## src/rtl/scroll_controller_pkg.sv

```systemverilog
// Shared types and helpers for the scroll-offset generator.
package scroll_pkg;

  localparam int unsigned SPEED_W = 4;

  // Legacy state encodings, kept so the enum values stay bit-identical.
  localparam logic [1:0] ST_IDLE  = 2'd0;
  localparam logic [1:0] ST_RUN   = 2'd1;
  localparam logic [1:0] ST_PAUSE = 2'd2;

  typedef enum logic [1:0] {
    IDLE  = ST_IDLE,
    RUN   = ST_RUN,
    PAUSE = ST_PAUSE
  } scroll_state_t;

  // Saturate v at hi.
  function automatic int unsigned clamp(input int unsigned v, input int unsigned hi);
    return (v > hi) ? hi : v;
  endfunction

endpackage

```

## src/rtl/scroll_controller_lane_slewer.sv

```systemverilog
// Next horizontal offset: jump onto the target when within one step,
// otherwise move exactly one step toward it.
module lane_slewer #(
  parameter int unsigned HWIDTH = 10,
  parameter int unsigned STEP   = 4
) (
  input  logic [HWIDTH-1:0] cur,
  input  logic [HWIDTH-1:0] target,
  output logic [HWIDTH-1:0] next
);

  localparam logic [HWIDTH-1:0] STEP_W = HWIDTH'(STEP);

  logic [HWIDTH-1:0] diff;

  // Compare first so each subtraction is ordered large-minus-small.
  always_comb begin
    diff = '0;
    next = cur;
    if (target >= cur) begin
      diff = target - cur;
      next = (diff <= STEP_W) ? target : cur + STEP_W;
    end else begin
      diff = cur - target;
      next = (diff <= STEP_W) ? target : cur - STEP_W;
    end
  end

endmodule

```

## src/rtl/scroll_controller.sv

```systemverilog
// Per-frame scroll-offset generator: vertical wrap scroll with speed ramp
// and horizontal slew toward the requested lane.
module scroll_controller
  import scroll_pkg::*;
#(
  parameter int unsigned HWIDTH      = 10,
  parameter int unsigned VWIDTH      = 10,
  parameter int unsigned HSIZE       = 640,
  parameter int unsigned VSIZE       = 480,
  parameter int unsigned SPEED_MAX   = 8,
  parameter int unsigned RAMP_FRAMES = 120,
  parameter int unsigned LANE_STEP   = 4
) (
  input  logic               clk,
  input  logic               rst_n,
  input  logic               frame_tick,
  input  logic               run,
  input  logic               restart,
  input  logic [HWIDTH-1:0]  lane_target,
  output logic [HWIDTH-1:0]  hoffset,
  output logic [VWIDTH-1:0]  voffset,
  output logic [SPEED_W-1:0] speed,
  output logic               running,
  output logic               lane_settled
);

  localparam int unsigned RW = (RAMP_FRAMES > 1) ? $clog2(RAMP_FRAMES) : 1;
  localparam logic [RW-1:0]      RAMP_LAST = RW'(RAMP_FRAMES - 1);
  localparam logic [SPEED_W-1:0] SPEED_TOP = SPEED_W'(SPEED_MAX);
  localparam logic [VWIDTH:0]    VSIZE_W   = (VWIDTH + 1)'(VSIZE);

  scroll_state_t      state_q;
  scroll_state_t      state_d;
  logic [RW-1:0]      ramp_cnt;
  logic [HWIDTH-1:0]  target_c;
  logic [HWIDTH-1:0]  h_next;
  logic [VWIDTH:0]    vsum;
  logic [VWIDTH-1:0]  v_next;
  logic               update;

  assign target_c     = HWIDTH'(clamp(32'(lane_target), HSIZE - 1));
  assign update       = (state_q == RUN) && run && !restart && frame_tick;
  assign running      = (state_q == RUN);
  assign lane_settled = (hoffset == target_c);

  lane_slewer #(
    .HWIDTH (HWIDTH),
    .STEP   (LANE_STEP)
  ) u_slewer (
    .cur    (hoffset),
    .target (target_c),
    .next   (h_next)
  );

  // Vertical advance with single-subtraction wrap (speed < VSIZE).
  always_comb begin
    vsum   = {1'b0, voffset} + (VWIDTH + 1)'(speed);
    v_next = VWIDTH'((vsum >= VSIZE_W) ? (vsum - VSIZE_W) : vsum);
  end

  // Run/pause control; restart overrides everything.
  always_comb begin
    state_d = state_q;
    if (restart) begin
      state_d = IDLE;
    end else begin
      case (state_q)
        IDLE:    if (run)  state_d = RUN;
        RUN:     if (!run) state_d = PAUSE;
        PAUSE:   if (run)  state_d = RUN;
        default: state_d = IDLE;
      endcase
    end
  end

  // State register.
  always_ff @(posedge clk or negedge rst_n) begin
    if (!rst_n) state_q <= IDLE;
    else        state_q <= state_d;
  end

  // Offsets, speed and ramp counter: cleared on restart, advanced once per running frame.
  always_ff @(posedge clk or negedge rst_n) begin
    if (!rst_n) begin
      hoffset  <= '0;
      voffset  <= '0;
      speed    <= SPEED_W'(1);
      ramp_cnt <= '0;
    end else if (restart) begin
      hoffset  <= '0;
      voffset  <= '0;
      speed    <= SPEED_W'(1);
      ramp_cnt <= '0;
    end else if (update) begin
      hoffset <= h_next;
      voffset <= v_next;
      if (ramp_cnt == RAMP_LAST) begin
        ramp_cnt <= '0;
        if (speed != SPEED_TOP) speed <= speed + 1'b1;
      end else begin
        ramp_cnt <= ramp_cnt + 1'b1;
      end
    end
  end

endmodule

```

## config.mk

```make
export PLATFORM = asap7
export DESIGN_NAME = scroll_controller
export DESIGN_NICKNAME = d
export VERILOG_FILES = /design/src/rtl/scroll_controller_pkg.sv /design/src/rtl/scroll_controller_lane_slewer.sv /design/src/rtl/scroll_controller.sv
export SDC_FILE = /design/constraint.sdc
export NUM_CORES = 1
export LEC_CHECK = 0
export BUFFER_PORTS_ARGS = -buffer_cell BUFx4_ASAP7_75t_R
export CAP_MARGIN = 20
export CORE_MARGIN = 1
export CORE_UTILIZATION = 50
export CORNER = BC
export CTS_BUF_LIST = BUFx2_ASAP7_75t_R BUFx4_ASAP7_75t_R BUFx8_ASAP7_75t_R
export DETAILED_ROUTE_END_ITERATION = 10
export GPL_ROUTABILITY_DRIVEN = 1
export PLACE_DENSITY = 0.8
export RECOVER_POWER = 50
export SLEW_MARGIN = 40
export SYNTH_ARGS = -nofsm -noshare
export SYNTH_HDL_FRONTEND = slang
export SYNTH_SLANG_ARGS = --single-unit
```

## constraint.sdc

```tcl
# times in ps, capacitances in fF
create_clock -name clk -period 630 [get_ports clk]
set_input_delay 31.5 -clock clk [delete_from_list [all_inputs] [get_ports clk]]
set_output_delay 31.5 -clock clk [all_outputs]
set_load 0.5 [all_outputs]
```

=== Word level (Yosys, flattened, before mapping) ===
Index checks and enable logic that the tools add are counted.
W data, S select, Z words.

* Register bits: 33
* Latch bits: 0
* Memory bits (writable): 0
* ROM bits: 0
* Bits of input ports: 15
* Output and inout bits: 26
* Memories: 0

* Add/sub/neg operators: 8
* Multiply operators: 0
* Div/mod/pow operators: 0
* $lt $le $gt $ge: 5
* Eq/ne operators: 7
* Shift operators: 0
* Multiplexer cells: 20
* Bitwise operators: 0
* Reductions and logical operators: 11

{| class="wikitable"
|+ Operators with widths
! kind !! count
|-
| $mux W10 || 9
|-
| $mux W7 || 3
|-
| $le A10 B3 Y1 const B || 2
|-
| $sub A10 B10 Y10 || 2
|-
| $mux W4 || 4
|-
| $add A10 B4 Y11 || 1
|-
| $ge A11 B9 Y1 const B || 1
|-
| $add A10 B3 Y10 const B || 1
|-
| $eq A10 B10 Y1 || 1
|-
| $ge A10 B10 Y1 || 1
|-
| $gt A10 B10 Y1 const B || 1
|-
| $sub A10 B3 Y10 const B || 1
|-
| $sub A10 B9 Y10 const B || 1
|-
| $add A7 B1 Y7 const B || 1
|-
| $eq A7 B7 Y1 const B || 1
|-
| $mux W2 || 3
|-
| $reduce_bool A2 Y1 || 3
|-
| $add A4 B1 Y4 const B || 1
|-
| $ne A4 B4 Y1 const B || 1
|-
| $pmux W2 S2 || 1
|-
| $logic_and A1 B1 Y1 || 3
|-
| $ne A3 B1 Y1 const B || 1
|-
| $ne A3 B3 Y1 const B || 1
|-
| $reduce_and A3 Y1 || 1
|-
| 6 further kinds || 6
|}

=== Depth between registers and ports, before layout ===
Gate-level depths: netlist of the first run.

* Depth after elaboration: 8
* Mapped depth: 13

=== Cells and area by module ===
A second synthesis of the first run with hierarchy kept.

* Cell total of the unflattened synthesis: 518
* Area, all modules: 62.359 um^2

{| class="wikitable"
|+ By module, submodules not included
! module !! instances !! cells an instance !! area each (um^2) !! seq. area each (um^2)
|-
| scroll_controller || 1 || 253 || 33.782 || 12.510
|-
| lane_slewer || 1 || 265 || 28.577 || 0.000
|}

=== Least setup slack after synthesis of the first run ===
OpenSTA, ideal clock, no wires.

* Path kind: reg-to-reg
* Start point: reg hoffset[5]
* End point: reg hoffset[7]
* Data arrival time: 310.3 ps
* Required time: 624.7 ps
* Path slack: 314.4 ps
* Cell stages (with the launch flop): 13
* Buffers on the path: 2
* Period minus slack after synthesis: 315.6 ps
* Path through: DFFASRHQNx1 -> BUFx2 -> AND2x2 -> AOI211x1 -> AO21x1 -> AO32x1 -> XNOR2x1 -> OA211x2 -> AO31x2 -> BUFx3 -> OR3x1 -> OA211x2 -> AO22x2

* Word-level cells in the longest chain between the ends: 6
* Elaborated cells between the ends (all ways): 12
* Classes of those cells: 4 x add/sub; 3 x order compare; 5 x mux

{| class="wikitable"
|+ RTL lines
! item !! line !! text
|-
| start, declared || scroll_controller.sv:20 || <nowiki>output logic [HWIDTH-1:0] hoffset,</nowiki>
|-
| start signal, assigned || scroll_controller.sv:95 || <nowiki>hoffset <= h_next;</nowiki>
|-
| $sub A10 B10 Y10, on equally long branches || scroll_controller_lane_slewer.sv:24, scroll_controller_lane_slewer.sv:21 ||
|-
| $le A10 B3 Y1, on equally long branches || scroll_controller_lane_slewer.sv:25, scroll_controller_lane_slewer.sv:22 ||
|-
| $mux W10, on equally long branches || scroll_controller_lane_slewer.sv:25, scroll_controller_lane_slewer.sv:22 ||
|-
| $mux W10 * || scroll_controller_lane_slewer.sv:20 || <nowiki>if (target >= cur) begin</nowiki>
|-
| $mux W10 * || scroll_controller.sv:94 || <nowiki>end else if (update) begin</nowiki>
|-
| $mux W10 * || scroll_controller.sv:89 || <nowiki>end else if (restart) begin</nowiki>
|}

Mark *: on every way between the ends. The rest lies on a longest branch, timed or not. The select of a mux whose other input is x is not followed.
A chain may end at the register's enable or synchronous reset.

=== Worst setup path after layout of the first run ===
* Start point: reg hoffset[2]
* End point: reg hoffset[9]

Same word-level chain as after synthesis.

==> results of run 1 <==
## cells by family (layout without fill, tap and decap cells)
kind of cell / Yosys count / in the layout / share of synthesized area (%)
adder cells (fa/ha/maj): 5 / 5 / 1.67
AO/OA/AOI/OAI: 130 / 130 / 30.8
buffers and inverters: 66 / 88 / 7.80
XOR/XNOR: 25 / 25 / 7.68
flip-flops: 33 / 33 / 23.9
other: 1 / 33 / 0.0835
AND/OR/NAND/NOR: 161 / 161 / 28.0
## routing by layer
metal	GRT usage, %	wire, um	up-vias
M7	0	0	-
M6	0	0	0
M5	1.99	27	0
M4	1.68	72	31
M3	19.3	581	204
M2	18.6	374	2254
M1	-	-	1564
## critical path, delay by kind of cell, from the launching register on
kind	cells	cell delay [ps]
AOI/OAI and AO/OA	5	155
DFF	1	74
and+or+nand+nor	5	129
## report_power, final
part	switching (uW)	internal (uW)
sequential	1.61	44.8
combinational	31.2	26.3
clock	32.4	14.1
total	65.2	85.2
## through the flow
| step | util [%] | worst slack, ps | cell area, um^2 | total power (uW) |
|---|---|---|---|---|
| 2_1_floorplan | - | 314 | 53.8 | 97.6 |
| 3_3_place_gp | 56.5 | 239 | 57.6 | 105 |
| 3_5_place_dp | 56.5 | 231 | 57.6 | 105 |
| 4_1_cts | 57.2 | 264 | 58.3 | 151 |
| 5_1_grt | 57.2 | 252 | 58.3 | 156 |
| 6_report | 57.2 | 264 | 58.3 | 150 |
## worst paths after layout
kind,start,endpoint,slack [ps],depth (start not counted)
max in group asynchronous,rst_n,speed[0]$_DFFE_PN1P_,570,2
worst min-delay path,run,state_q[1]$_DFFE_PN0P_,10,3
worst min register to register,ramp_cnt[2]$_DFFE_PN0P_,ramp_cnt[2]$_DFFE_PN0P_,45,1
worst max register to register,hoffset[2]$_DFFE_PN0P_,hoffset[9]$_DFFE_PN0P_,264,10
worst max-delay path,hoffset[2]$_DFFE_PN0P_,hoffset[9]$_DFFE_PN0P_,264,10
min in group asynchronous,rst_n,voffset[0]$_DFFE_PN0P_,17,2
## final cells by class
| cell class | instances | area share (%) |
|---|---|---|
| multi-input combinational | 321 | 61.3 |
| sequential | 33 | 21.5 |
| timing repair buffer | 41 | 7.03 |
| tap | 74 | 3.70 |
| inverter | 39 | 2.93 |
| tie | 33 | 2.48 |
| clock buffer | 5 | 0.625 |
| clock inverter | 3 | 0.450 |
## repair_timing
action | 4_1_cts | 5_1_grt
setup buffers | 0 | 0
gates resized for setup | 0 | 0
hold buffers | 1 | 0
endpoints found under the hold margin | 15 | 0
## Yosys cell counts, drive strengths merged, types with 4 or more instances
cell type / n / area, um^2
AND2: 25 / 2.19
AND3: 22 / 1.92
AND4: 4 / 0.408
AO21: 32 / 2.80
AO211: 6 / 1.40
AO32: 12 / 1.40
AOI21: 5 / 0.583
AOI211: 10 / 1.75
BUF: 27 / 2.38
DFFASRHQN: 33 / 12.5
INV: 39 / 1.71
NAND2: 30 / 2.68
NOR2: 17 / 1.49
OA21: 16 / 1.63
OA211: 19 / 2.22
OAI21: 16 / 1.87
OR2: 14 / 1.22
OR3: 32 / 2.80
OR4: 10 / 1.02
XNOR2: 21 / 3.38
XOR2: 4 / 0.642
## flip-flops by register name (all words and copies together) (netlist names)
register,count
hoffset,10
voffset,10
ramp_cnt,7
speed,4
state_q,2
==> summary.md, run 1 <==
| Metric | Value |
|---|---|
| Full die area | `150 um^2` |
| Fillers | `542` |
| Total GRT Usage | `8.64%` |
| Actual slew at the worst max-slew pin | `134 ps` |
| CP max stage cell | `DFFASRHQNx1` |
| Drt first pass iters | `4` |
| Clock sink count | `33` |
| Chip Height | `12.2 um` |
| Detailed Route WL | `1.06 mm` |
| Pwr/cell area | `2580 nW/um^2` |
| RSZ-0062 raised after global routing | `false` |
| Skew final | `3.63 ps` |
| Tcrit/Tclk final | `58.1%` |
| WS Path Type | `register to register` |
| Maximum vdd drop | `1.28 mV` |
| CP peak stage delay | `74 ps` |
| Commonest non-fill, non-tap cell in the layout | `INVx1` |
| Setup TNS Final | `0 ps` |
| Post-Syn Area | `52.4 um^2` |
| Clock buffer depth | `2` |
| Finished Layout Cells | `549` |
| Rows | `37` |
| I/O Pins | `41` |
| Drt wl/cell | `1.92 um` |
| Largest net degree at the start of global routing | `34` |
| CTS Buf Count | `5` |
| DR vias | `4053` |
| Diodes inserted | `0` |
| CP Max Fanout | `11` |
| Total of max-cap violations | `0` |
| Critical Path RT | `666 ps` |
| NumNets Final | `492` |
| Clock network latency to the later pin of the worst-skew pair | `40 ps` |
| Synth cell types | `40` |
| Arrival @ worst endpoint | `402 ps` |
| Ys flop type | `DFFASRHQNx1` |
| Endpoints failing setup | `0` |
| Fin. max-slew vios | `0` |
| CP Cell Sequence | `OA211x2 > AO211x2 > OR5x1 > AO32x1 > NAND3x1 > AND5x1 > AO31x2 > NAND2x2 > OR2x2 > AO32x1` |
| Tmin final | `366 ps` |
| Reg clk slew, reported paths | `28 ps` |
| I/O Buffers | `40` |
| Synth Register Bits | `33` |
| Worst hold path type | `input pin to register` |
| Sequential cell area | `12.5 um^2` |
| Starting density of the core | `51.4%` |
| Root Buffer | `BUFx2` |
| Yosys warning count | `1` |
| Vias in the first global route | `3705` |
| Critical Path Source Type | `register` |
| Synth Instances | `421` |
| GRT overflow | `0` |
| Gpl congestion | `0.563` |
| Drt initial violations | `133` |
| First-pass GRT wire length | `1.72 mm` |
| Vias per inst | `7.38` |
| Fmax | `2730 MHz` |
| Slew headroom | `58.2%` |
| Multi-input logic area | `35.7 um^2` |
| Synth-to-Final Area Change | `11.3%` |
| Post-synthesis sequential area ratio | `23.9%` |
| Static Leak | `0.0340 uW` |
| Ys async rst share | `100%` |
| Hold_ws | `9.73 ps` |
| Antenna Nets Post-Route | `0` |
| Worst setup EP type | `register` |
| Layout cell share with drive strength beyond 1 | `34.5%` |
| CTS tree | `built` |
| Crit-path most repeated cell | `AO32x1` |
| Drt drc | `0` |
| Die X | `12.2 um` |
| Core Area | `102 um^2` |
| Commonest non-fill, non-tap cells in the layout | `INVx1, BUFx4, DFFASRHQNx1, TIEHIx1` |
| Cell Count Post-Placement | `540` |
| H-tree depth | `2` |
| Final hold vios | `0` |
| Status | `complete, no violations` |
| Syn_area_per_cell | `0.124 um^2` |
| DP Wirelength | `826 um` |
No activity file was read; power rests on OpenSTA's default activity.
==> inputs of run 2 (changes only) <==
==> constraint.sdc (replaced) <==
# times in ps, capacitances in fF
create_clock -name clk -period 340 [get_ports clk]
set_input_delay 17 -clock clk [delete_from_list [all_inputs] [get_ports clk]]
set_output_delay 17 -clock clk [all_outputs]
set_load 0.5 [all_outputs]
==> run 2 against run 1 <==
Net effect: die area unchanged; critical endpoint is now hoffset[2]$_DFFE_PN0P_; setup slack got worse by 250 ps; sequential share of layout area decreased by 0.71 points; worst hold slack got worse by 6.2 ps; sequential power increased by 82%; combinational power increased by 98%; wire length increased by 2.9%; largest power group unchanged; clock-buffer cell count unchanged; largest cell class unchanged.
==> summary.md, run 2 (same netlist as run 1, synthesis figures left out) <==
| Metric | Value |
|---|---|
| Status | `complete, no violations (unchanged)` |
| Top Registers | `hoffset (10), voffset (10), ramp_cnt (7) (unchanged)` |
| Post-CTS setup buffer count | `0 (unchanged)` |
| Pwr/cell area | `4510 nW/um^2 (was 2580 nW/um^2)` |
| Diodes inserted | `0 (unchanged)` |
| M2 Wirelength | `365 um (was 374 um)` |
| CP Max Fanout | `11 (unchanged)` |
| Core Area | `102 um^2 (unchanged)` |
| DR vias | `4177 (was 4053)` |
| Antenna Nets Post-Route | `0 (unchanged)` |
| Static Leak | `0.0367 uW (was 0.0340 uW)` |
| Cts hold-fix bufs | `4 (was 1)` |
| Layout cell share with drive strength beyond 1 | `37.4% (was 34.5%)` |
| Finished Layout Cells | `571 (was 549)` |
| Pint | `159 uW (was 85.2 uW)` |
| RR Endpoint | `hoffset[2]$_DFFE_PN0P_ (was hoffset[9]$_DFFE_PN0P_)` |
| Wire length on M4 | `96 um (was 72 um)` |
| Fmax | `3070 MHz (was 2730 MHz)` |
| Max Used Layer | `M5 (unchanged)` |
| Arrival @ worst endpoint | `360 ps (was 402 ps)` |
| Vias in the first global route | `3999 (was 3705)` |
| Setup TNS Final | `0 ps (unchanged)` |
| DP Wirelength | `860 um (was 826 um)` |
| Tmin final | `326 ps (was 366 ps)` |
| Reg clk slew, reported paths | `23 ps (was 28 ps)` |
| Critical Path RT | `375 ps (was 666 ps)` |
| Reg power frac | `31.2% (was 30.9%)` |
| I/O Pins | `41 (unchanged)` |
| CTS Buf Count | `5 (unchanged)` |
| Die X | `12.2 um (unchanged)` |
| RSZ-0062 raised after global routing | `false (unchanged)` |
| Commonest non-fill, non-tap cells in the layout | `INVx1, BUFx4, DFFASRHQNx1, TIEHIx1 (unchanged)` |
| CTS tree | `built (unchanged)` |
| Rows | `37 (unchanged)` |
| H-tree depth | `2 (unchanged)` |
| Tcrit/Tclk final | `95.7% (was 58.1%)` |
| Actual slew at the worst max-slew pin | `77.0 ps (was 134 ps)` |
| Gpl congestion | `0.548 (was 0.563)` |
| Drt initial violations | `105 (was 133)` |
| Detailed Route WL | `1.09 mm (was 1.06 mm)` |
| Clock sink count | `33 (unchanged)` |
| I/O Buffers | `40 (unchanged)` |
| Logic pwr share | `42.0% (was 38.2%)` |
| # resized after CTS | `0 (unchanged)` |
| Drt drc | `0 (unchanged)` |
| First-pass GRT wire length | `1.78 mm (was 1.72 mm)` |
| Clock network latency to the later pin of the worst-skew pair | `38 ps (was 40 ps)` |
| Largest net degree at the start of global routing | `22 (was 34)` |
| Fin. max-slew vios | `0 (unchanged)` |
| Slew headroom | `76.0% (was 58.2%)` |
| Clock power frac | `26.8% (was 30.9%)` |
| Net Sw Power | `113 uW (was 65.2 uW)` |
| Chip Height | `12.2 um (unchanged)` |
| M3 WL post-DR | `594 um (was 581 um)` |
| NumNets Final | `515 (was 492)` |
| Worst Setup SP | `hoffset[5]$_DFFE_PN0P_ (was hoffset[2]$_DFFE_PN0P_)` |
| Reg2Reg Setup Slack | `14 ps (was 264 ps)` |
| Synth-to-Final Area Change | `15.1% (was 11.3%)` |
| Worst setup EP type | `register (unchanged)` |
| Clock buffer depth | `2 (unchanged)` |
| Critical Path Source Type | `register (unchanged)` |
| Hold_ws | `3.58 ps (was 9.73 ps)` |
| Maximum vdd drop | `2.06 mV (was 1.28 mV)` |
| Full die area | `150 um^2 (unchanged)` |
| Drt wl/cell | `1.90 um (was 1.92 um)` |
| WS Path Type | `register to register (unchanged)` |
| Cell Count Post-Placement | `560 (was 540)` |
| FF-to-FF Start | `hoffset[5]$_DFFE_PN0P_ (was hoffset[2]$_DFFE_PN0P_)` |
| Total GRT Usage | `8.86% (was 8.64%)` |
| Endpoints failing setup | `0 (unchanged)` |
| Drt first pass iters | `4 (unchanged)` |
| Root Buffer | `BUFx2 (unchanged)` |
| Final hold vios | `0 (unchanged)` |
| Tot Pwr | `272 uW (was 150 uW)` |
| Skew final | `3.47 ps (was 3.63 ps)` |
| Sw Share | `41.5% (was 43.3%)` |
| Worst hold path type | `input pin to register (unchanged)` |
| Starting density of the core | `51.4% (unchanged)` |
| GRT overflow | `0 (unchanged)` |
| Total of max-cap violations | `0 (unchanged)` |
| Worst setup path end | `hoffset[2]$_DFFE_PN0P_ (was hoffset[9]$_DFFE_PN0P_)` |
| Vias per inst | `7.32 (was 7.38)` |
| R2r worst-path depth | `10 (unchanged)` |
## run 2: how the worst min path moves through the flow
| stage | depth (start not counted) | slack (ps) | start | endpoint |
|---|---|---|---|---|
| 6_report | 3 | 4 | restart | state_q[1]$_DFFE_PN0P_ |
| 5_1_grt | 3 | 3 | restart | state_q[1]$_DFFE_PN0P_ |
| 4_1_cts | 3 | 2 | restart | state_q[1]$_DFFE_PN0P_ |
| 3_5_place_dp | 1 | 29 | rst_n | speed[2]$_DFFE_PN0P_ |
| 3_3_place_gp | 1 | 30 | rst_n | speed[2]$_DFFE_PN0P_ |
| 2_1_floorplan | 0 | -9 | rst_n | speed[0]$_DFFE_PN1P_ |
## run 2: area by class of cell
type,instances,area (um^2)
tap,74,2.16
clock inverter,2,0.131
sequential,33,12.5
fill,547,41.7
multi-input combinational,321,35.7
clock buffer,5,0.365
timing repair buffer,64,6.21
inverter,39,1.71
tie,33,1.44
## run 2: stage by stage
| step | cell area, um^2 | utilization (%) | worst slack (ps) |
|---|---|---|---|
| 6_report | 60.3 | 59.1 | 14.5 |
| 3_3_place_gp | 59.5 | 58.4 | 22.8 |
| 4_1_cts | 60.3 | 59.1 | 17.5 |
| 3_5_place_dp | 59.5 | 58.4 | 20.6 |
| 2_1_floorplan | 53.8 | - | 24.4 |
| 5_1_grt | 60.3 | 59.1 | 7.14 |
## run 2: power groups by stage
stage	Combinational, uW	Sequential [uW]	Clock, uW
after floorplan	93.8	87.0	0
after global placement	112	87.3	0
after detailed placement	113	87.4	0
after CTS	114	84.6	74.2
after global routing	119	84.7	78.0
final	114	84.6	72.8
## run 2: layer usage
metal  GRT usage [%]  vias up
M6                 0        0
M2              18.8     2272
M4              1.79       38
M5              2.18        0
M3              19.9      258
M7                 0        -
M1                 -     1609
## run 2: critical path, stage by stage, from the launching register on
cell	delay [ps]
DFFASRHQNx1	56
OA211x2	38
AO211x2	21
OR5x1	32
AO32x1	29
NAND3x1	16
AND5x1	32
AO31x2	29
NAND2x2	20
OR3x1	23
AO32x1	23
==> inputs of run 3 (changes only) <==
==> constraint.sdc (replaced) <==
# times in ps, capacitances in fF
create_clock -name clk -period 330 [get_ports clk]
set_input_delay 16.5 -clock clk [delete_from_list [all_inputs] [get_ports clk]]
set_output_delay 16.5 -clock clk [all_outputs]
set_load 0.5 [all_outputs]
==> run 3 against run 2 <==
Net effect: worst hold slack better by 4.0 ps; sequential share of layout area shrank 0.29 points; maximum frequency is 1.0% higher; die area unchanged; register-to-register slack got worse by 7 ps; clock skew shrank 0.25 ps; combinational power is 4% higher; core utilization increased by 0.83 points; clock power grew 29%; clock-buffer cell count grew 1; final cell count is 1.4% higher; critical endpoint is now hoffset[6]$_DFFE_PN0P_; largest cell class unchanged.
==> summary.md, run 3 (same netlist as run 1, synthesis figures left out) <==
| Metric | Value |
|---|---|
| First-pass GRT wire length | `1.82 mm (was 1.78 mm)` |
| Multi-input logic area | `35.7 um^2 (unchanged)` |
| Commonest non-fill, non-tap cells in the layout | `INVx1, BUFx4, DFFASRHQNx1, TIEHIx1 (unchanged)` |
| WS Path Type | `register to register (unchanged)` |
| Layout cell share with drive strength beyond 1 | `38.4% (was 37.4%)` |
| Actual slew at the worst max-slew pin | `69.1 ps (was 77.0 ps)` |
| Fillers | `533 (was 547)` |
| Tmin final | `322 ps (was 326 ps)` |
| Die X | `12.2 um (unchanged)` |
| Pwr/cell area | `4900 nW/um^2 (was 4510 nW/um^2)` |
| GRT overflow | `0 (unchanged)` |
| Hold_ws | `7.58 ps (was 3.58 ps)` |
| Drt first pass iters | `4 (unchanged)` |
| Total GRT Usage | `9.04% (was 8.86%)` |
| I/O Buffers | `40 (unchanged)` |
| H-tree depth | `2 (unchanged)` |
| Finished Layout Cells | `579 (was 571)` |
| Fmax | `3100 MHz (was 3070 MHz)` |
| Synth-to-Final Area Change | `16.7% (was 15.1%)` |
| Detailed Route WL | `1.10 mm (was 1.09 mm)` |
| Tcrit/Tclk final | `97.6% (was 95.7%)` |
| Clock buffer depth | `2 (unchanged)` |
| Slew headroom | `78.4% (was 76.0%)` |
| CTS tree | `built (unchanged)` |
| DP Wirelength | `863 um (was 860 um)` |
| Worst hold path type | `input pin to register (unchanged)` |
| Clock network latency to the later pin of the worst-skew pair | `38 ps (about the same)` |
| Reg clk slew, reported paths | `26 ps (was 23 ps)` |
| Placed Area | `59.8 um^2 (was 59.5 um^2)` |
| Endpoints failing setup | `0 (unchanged)` |
| Critical Path Source Type | `register (unchanged)` |
| Setup TNS Final | `0 ps (unchanged)` |
| RSZ-0062 raised after global routing | `false (unchanged)` |
| Clock sink count | `33 (unchanged)` |
| # resized after CTS | `0 (unchanged)` |
| Top Registers | `hoffset (10), voffset (10), ramp_cnt (7) (unchanged)` |
| Critical Path RT | `365 ps (was 375 ps)` |
| Rows | `37 (unchanged)` |
| Drt drc | `0 (unchanged)` |
| CP Max Fanout | `11 (unchanged)` |
| Largest net degree at the start of global routing | `22 (unchanged)` |
| Starting density of the core | `51.4% (unchanged)` |
| NumNets Final | `522 (was 515)` |
| Diodes inserted | `0 (unchanged)` |
| I/O Pins | `41 (unchanged)` |
| Core Area | `102 um^2 (unchanged)` |
| Root Buffer | `BUFx2 (unchanged)` |
| Drt initial violations | `109 (was 105)` |
| Gpl congestion | `0.532 (was 0.548)` |
| Antenna Nets Post-Route | `0 (unchanged)` |
| DR vias | `4204 (was 4177)` |
| CTS Buf Count | `5 (unchanged)` |
| Status | `complete, no violations (unchanged)` |
| Skew final | `3.22 ps (was 3.47 ps)` |
| Total of max-cap violations | `0 (unchanged)` |
| Static Leak | `0.0378 uW (was 0.0367 uW)` |
| Vias in the first global route | `4071 (was 3999)` |
| Final hold vios | `0 (unchanged)` |
| Arrival @ worst endpoint | `357 ps (was 360 ps)` |
| Vias per inst | `7.26 (was 7.32)` |
| Final Cell Area | `61.1 um^2 (was 60.3 um^2)` |
| Full die area | `150 um^2 (unchanged)` |
| Worst setup EP type | `register (unchanged)` |
| Cell Count Post-Placement | `563 (was 560)` |
| Sequential cell area | `12.5 um^2 (unchanged)` |
| Fin. max-slew vios | `0 (unchanged)` |
| Chip Height | `12.2 um (unchanged)` |
| Drt wl/cell | `1.91 um (was 1.90 um)` |
| Final Util | `59.9% (was 59.1%)` |
| Maximum vdd drop | `2.23 mV (was 2.06 mV)` |
## run 3: changes by cell type in the layout (fill, tap and decap cells not counted), sizes merged
cell  previous run  this run
BUF             69        77
## run 3: area by class of cell
cell class / count / share of cell area [%]
multi-input combinational: 321 / 58.5
sequential: 33 / 20.5
timing repair buffer: 71 / 11.2
tap: 74 / 3.53
inverter: 39 / 2.79
tie: 33 / 2.36
clock buffer: 6 / 0.883
clock inverter: 2 / 0.262
## run 3: stage by stage
step,total power [uW],setup slack (ps)
after global routing,310,1.48
after global placement,205,11.0
after CTS,299,2.61
after floorplan,186,14.4
final,300,7.79
after detailed placement,206,6.51
## run 3: worst paths after layout
| check | from | to | slack [ps] | cells past startpoint |
|---|---|---|---|---|
| max | hoffset[2]$_DFFE_PN0P_ | hoffset[6]$_DFFE_PN0P_ | 8 | 10 |
| min | run | state_q[1]$_DFFE_PN0P_ | 8 | 4 |
| max reg2reg | hoffset[2]$_DFFE_PN0P_ | hoffset[6]$_DFFE_PN0P_ | 8 | 10 |
| min reg2reg | ramp_cnt[2]$_DFFE_PN0P_ | ramp_cnt[2]$_DFFE_PN0P_ | 46 | 1 |
| max in group asynchronous | rst_n | hoffset[3]$_DFFE_PN0P_ | 257 | 5 |
| min in group asynchronous | rst_n | voffset[4]$_DFFE_PN0P_ | 13 | 4 |
## run 3: critical path: stages, from the launching register on
cell,delay [ps]
DFFASRHQNx1,53
OA211x2,38
AO211x2,19
OR5x1,35
AO32x1,29
NAND3x1,16
AND5x1,32
AO31x2,29
NAND2x2,19
OA21x2,22
AO32x1,23
## run 3: power by group
group          leakage [uW]  internal (uW)  switching (uW)  total (uW)
registers           0.00333           85.5            1.70        87.2
clock network      0.000484           37.7            55.9        93.6
logic                0.0340           55.7            63.1         119
total                0.0378            179             121         300
## run 3: layer usage
metal | up-vias | global-route usage, % | wire length, um
M1 | 1624 | - | -
M2 | 2276 | 18.9 | 367
M3 | 271 | 20.6 | 607
M4 | 33 | 2.11 | 102
M5 | 0 | 1.80 | 27
M6 | 0 | 0 | 0
M7 | - | 0 | 0
## run 3: timing repair
action / 4_1_cts / 5_1_grt
endpoints found under the hold margin: 34 / 6
setup buffers: 0 / 2
hold buffers: 4 / 2
setup endpoints to repair: 0 / 8
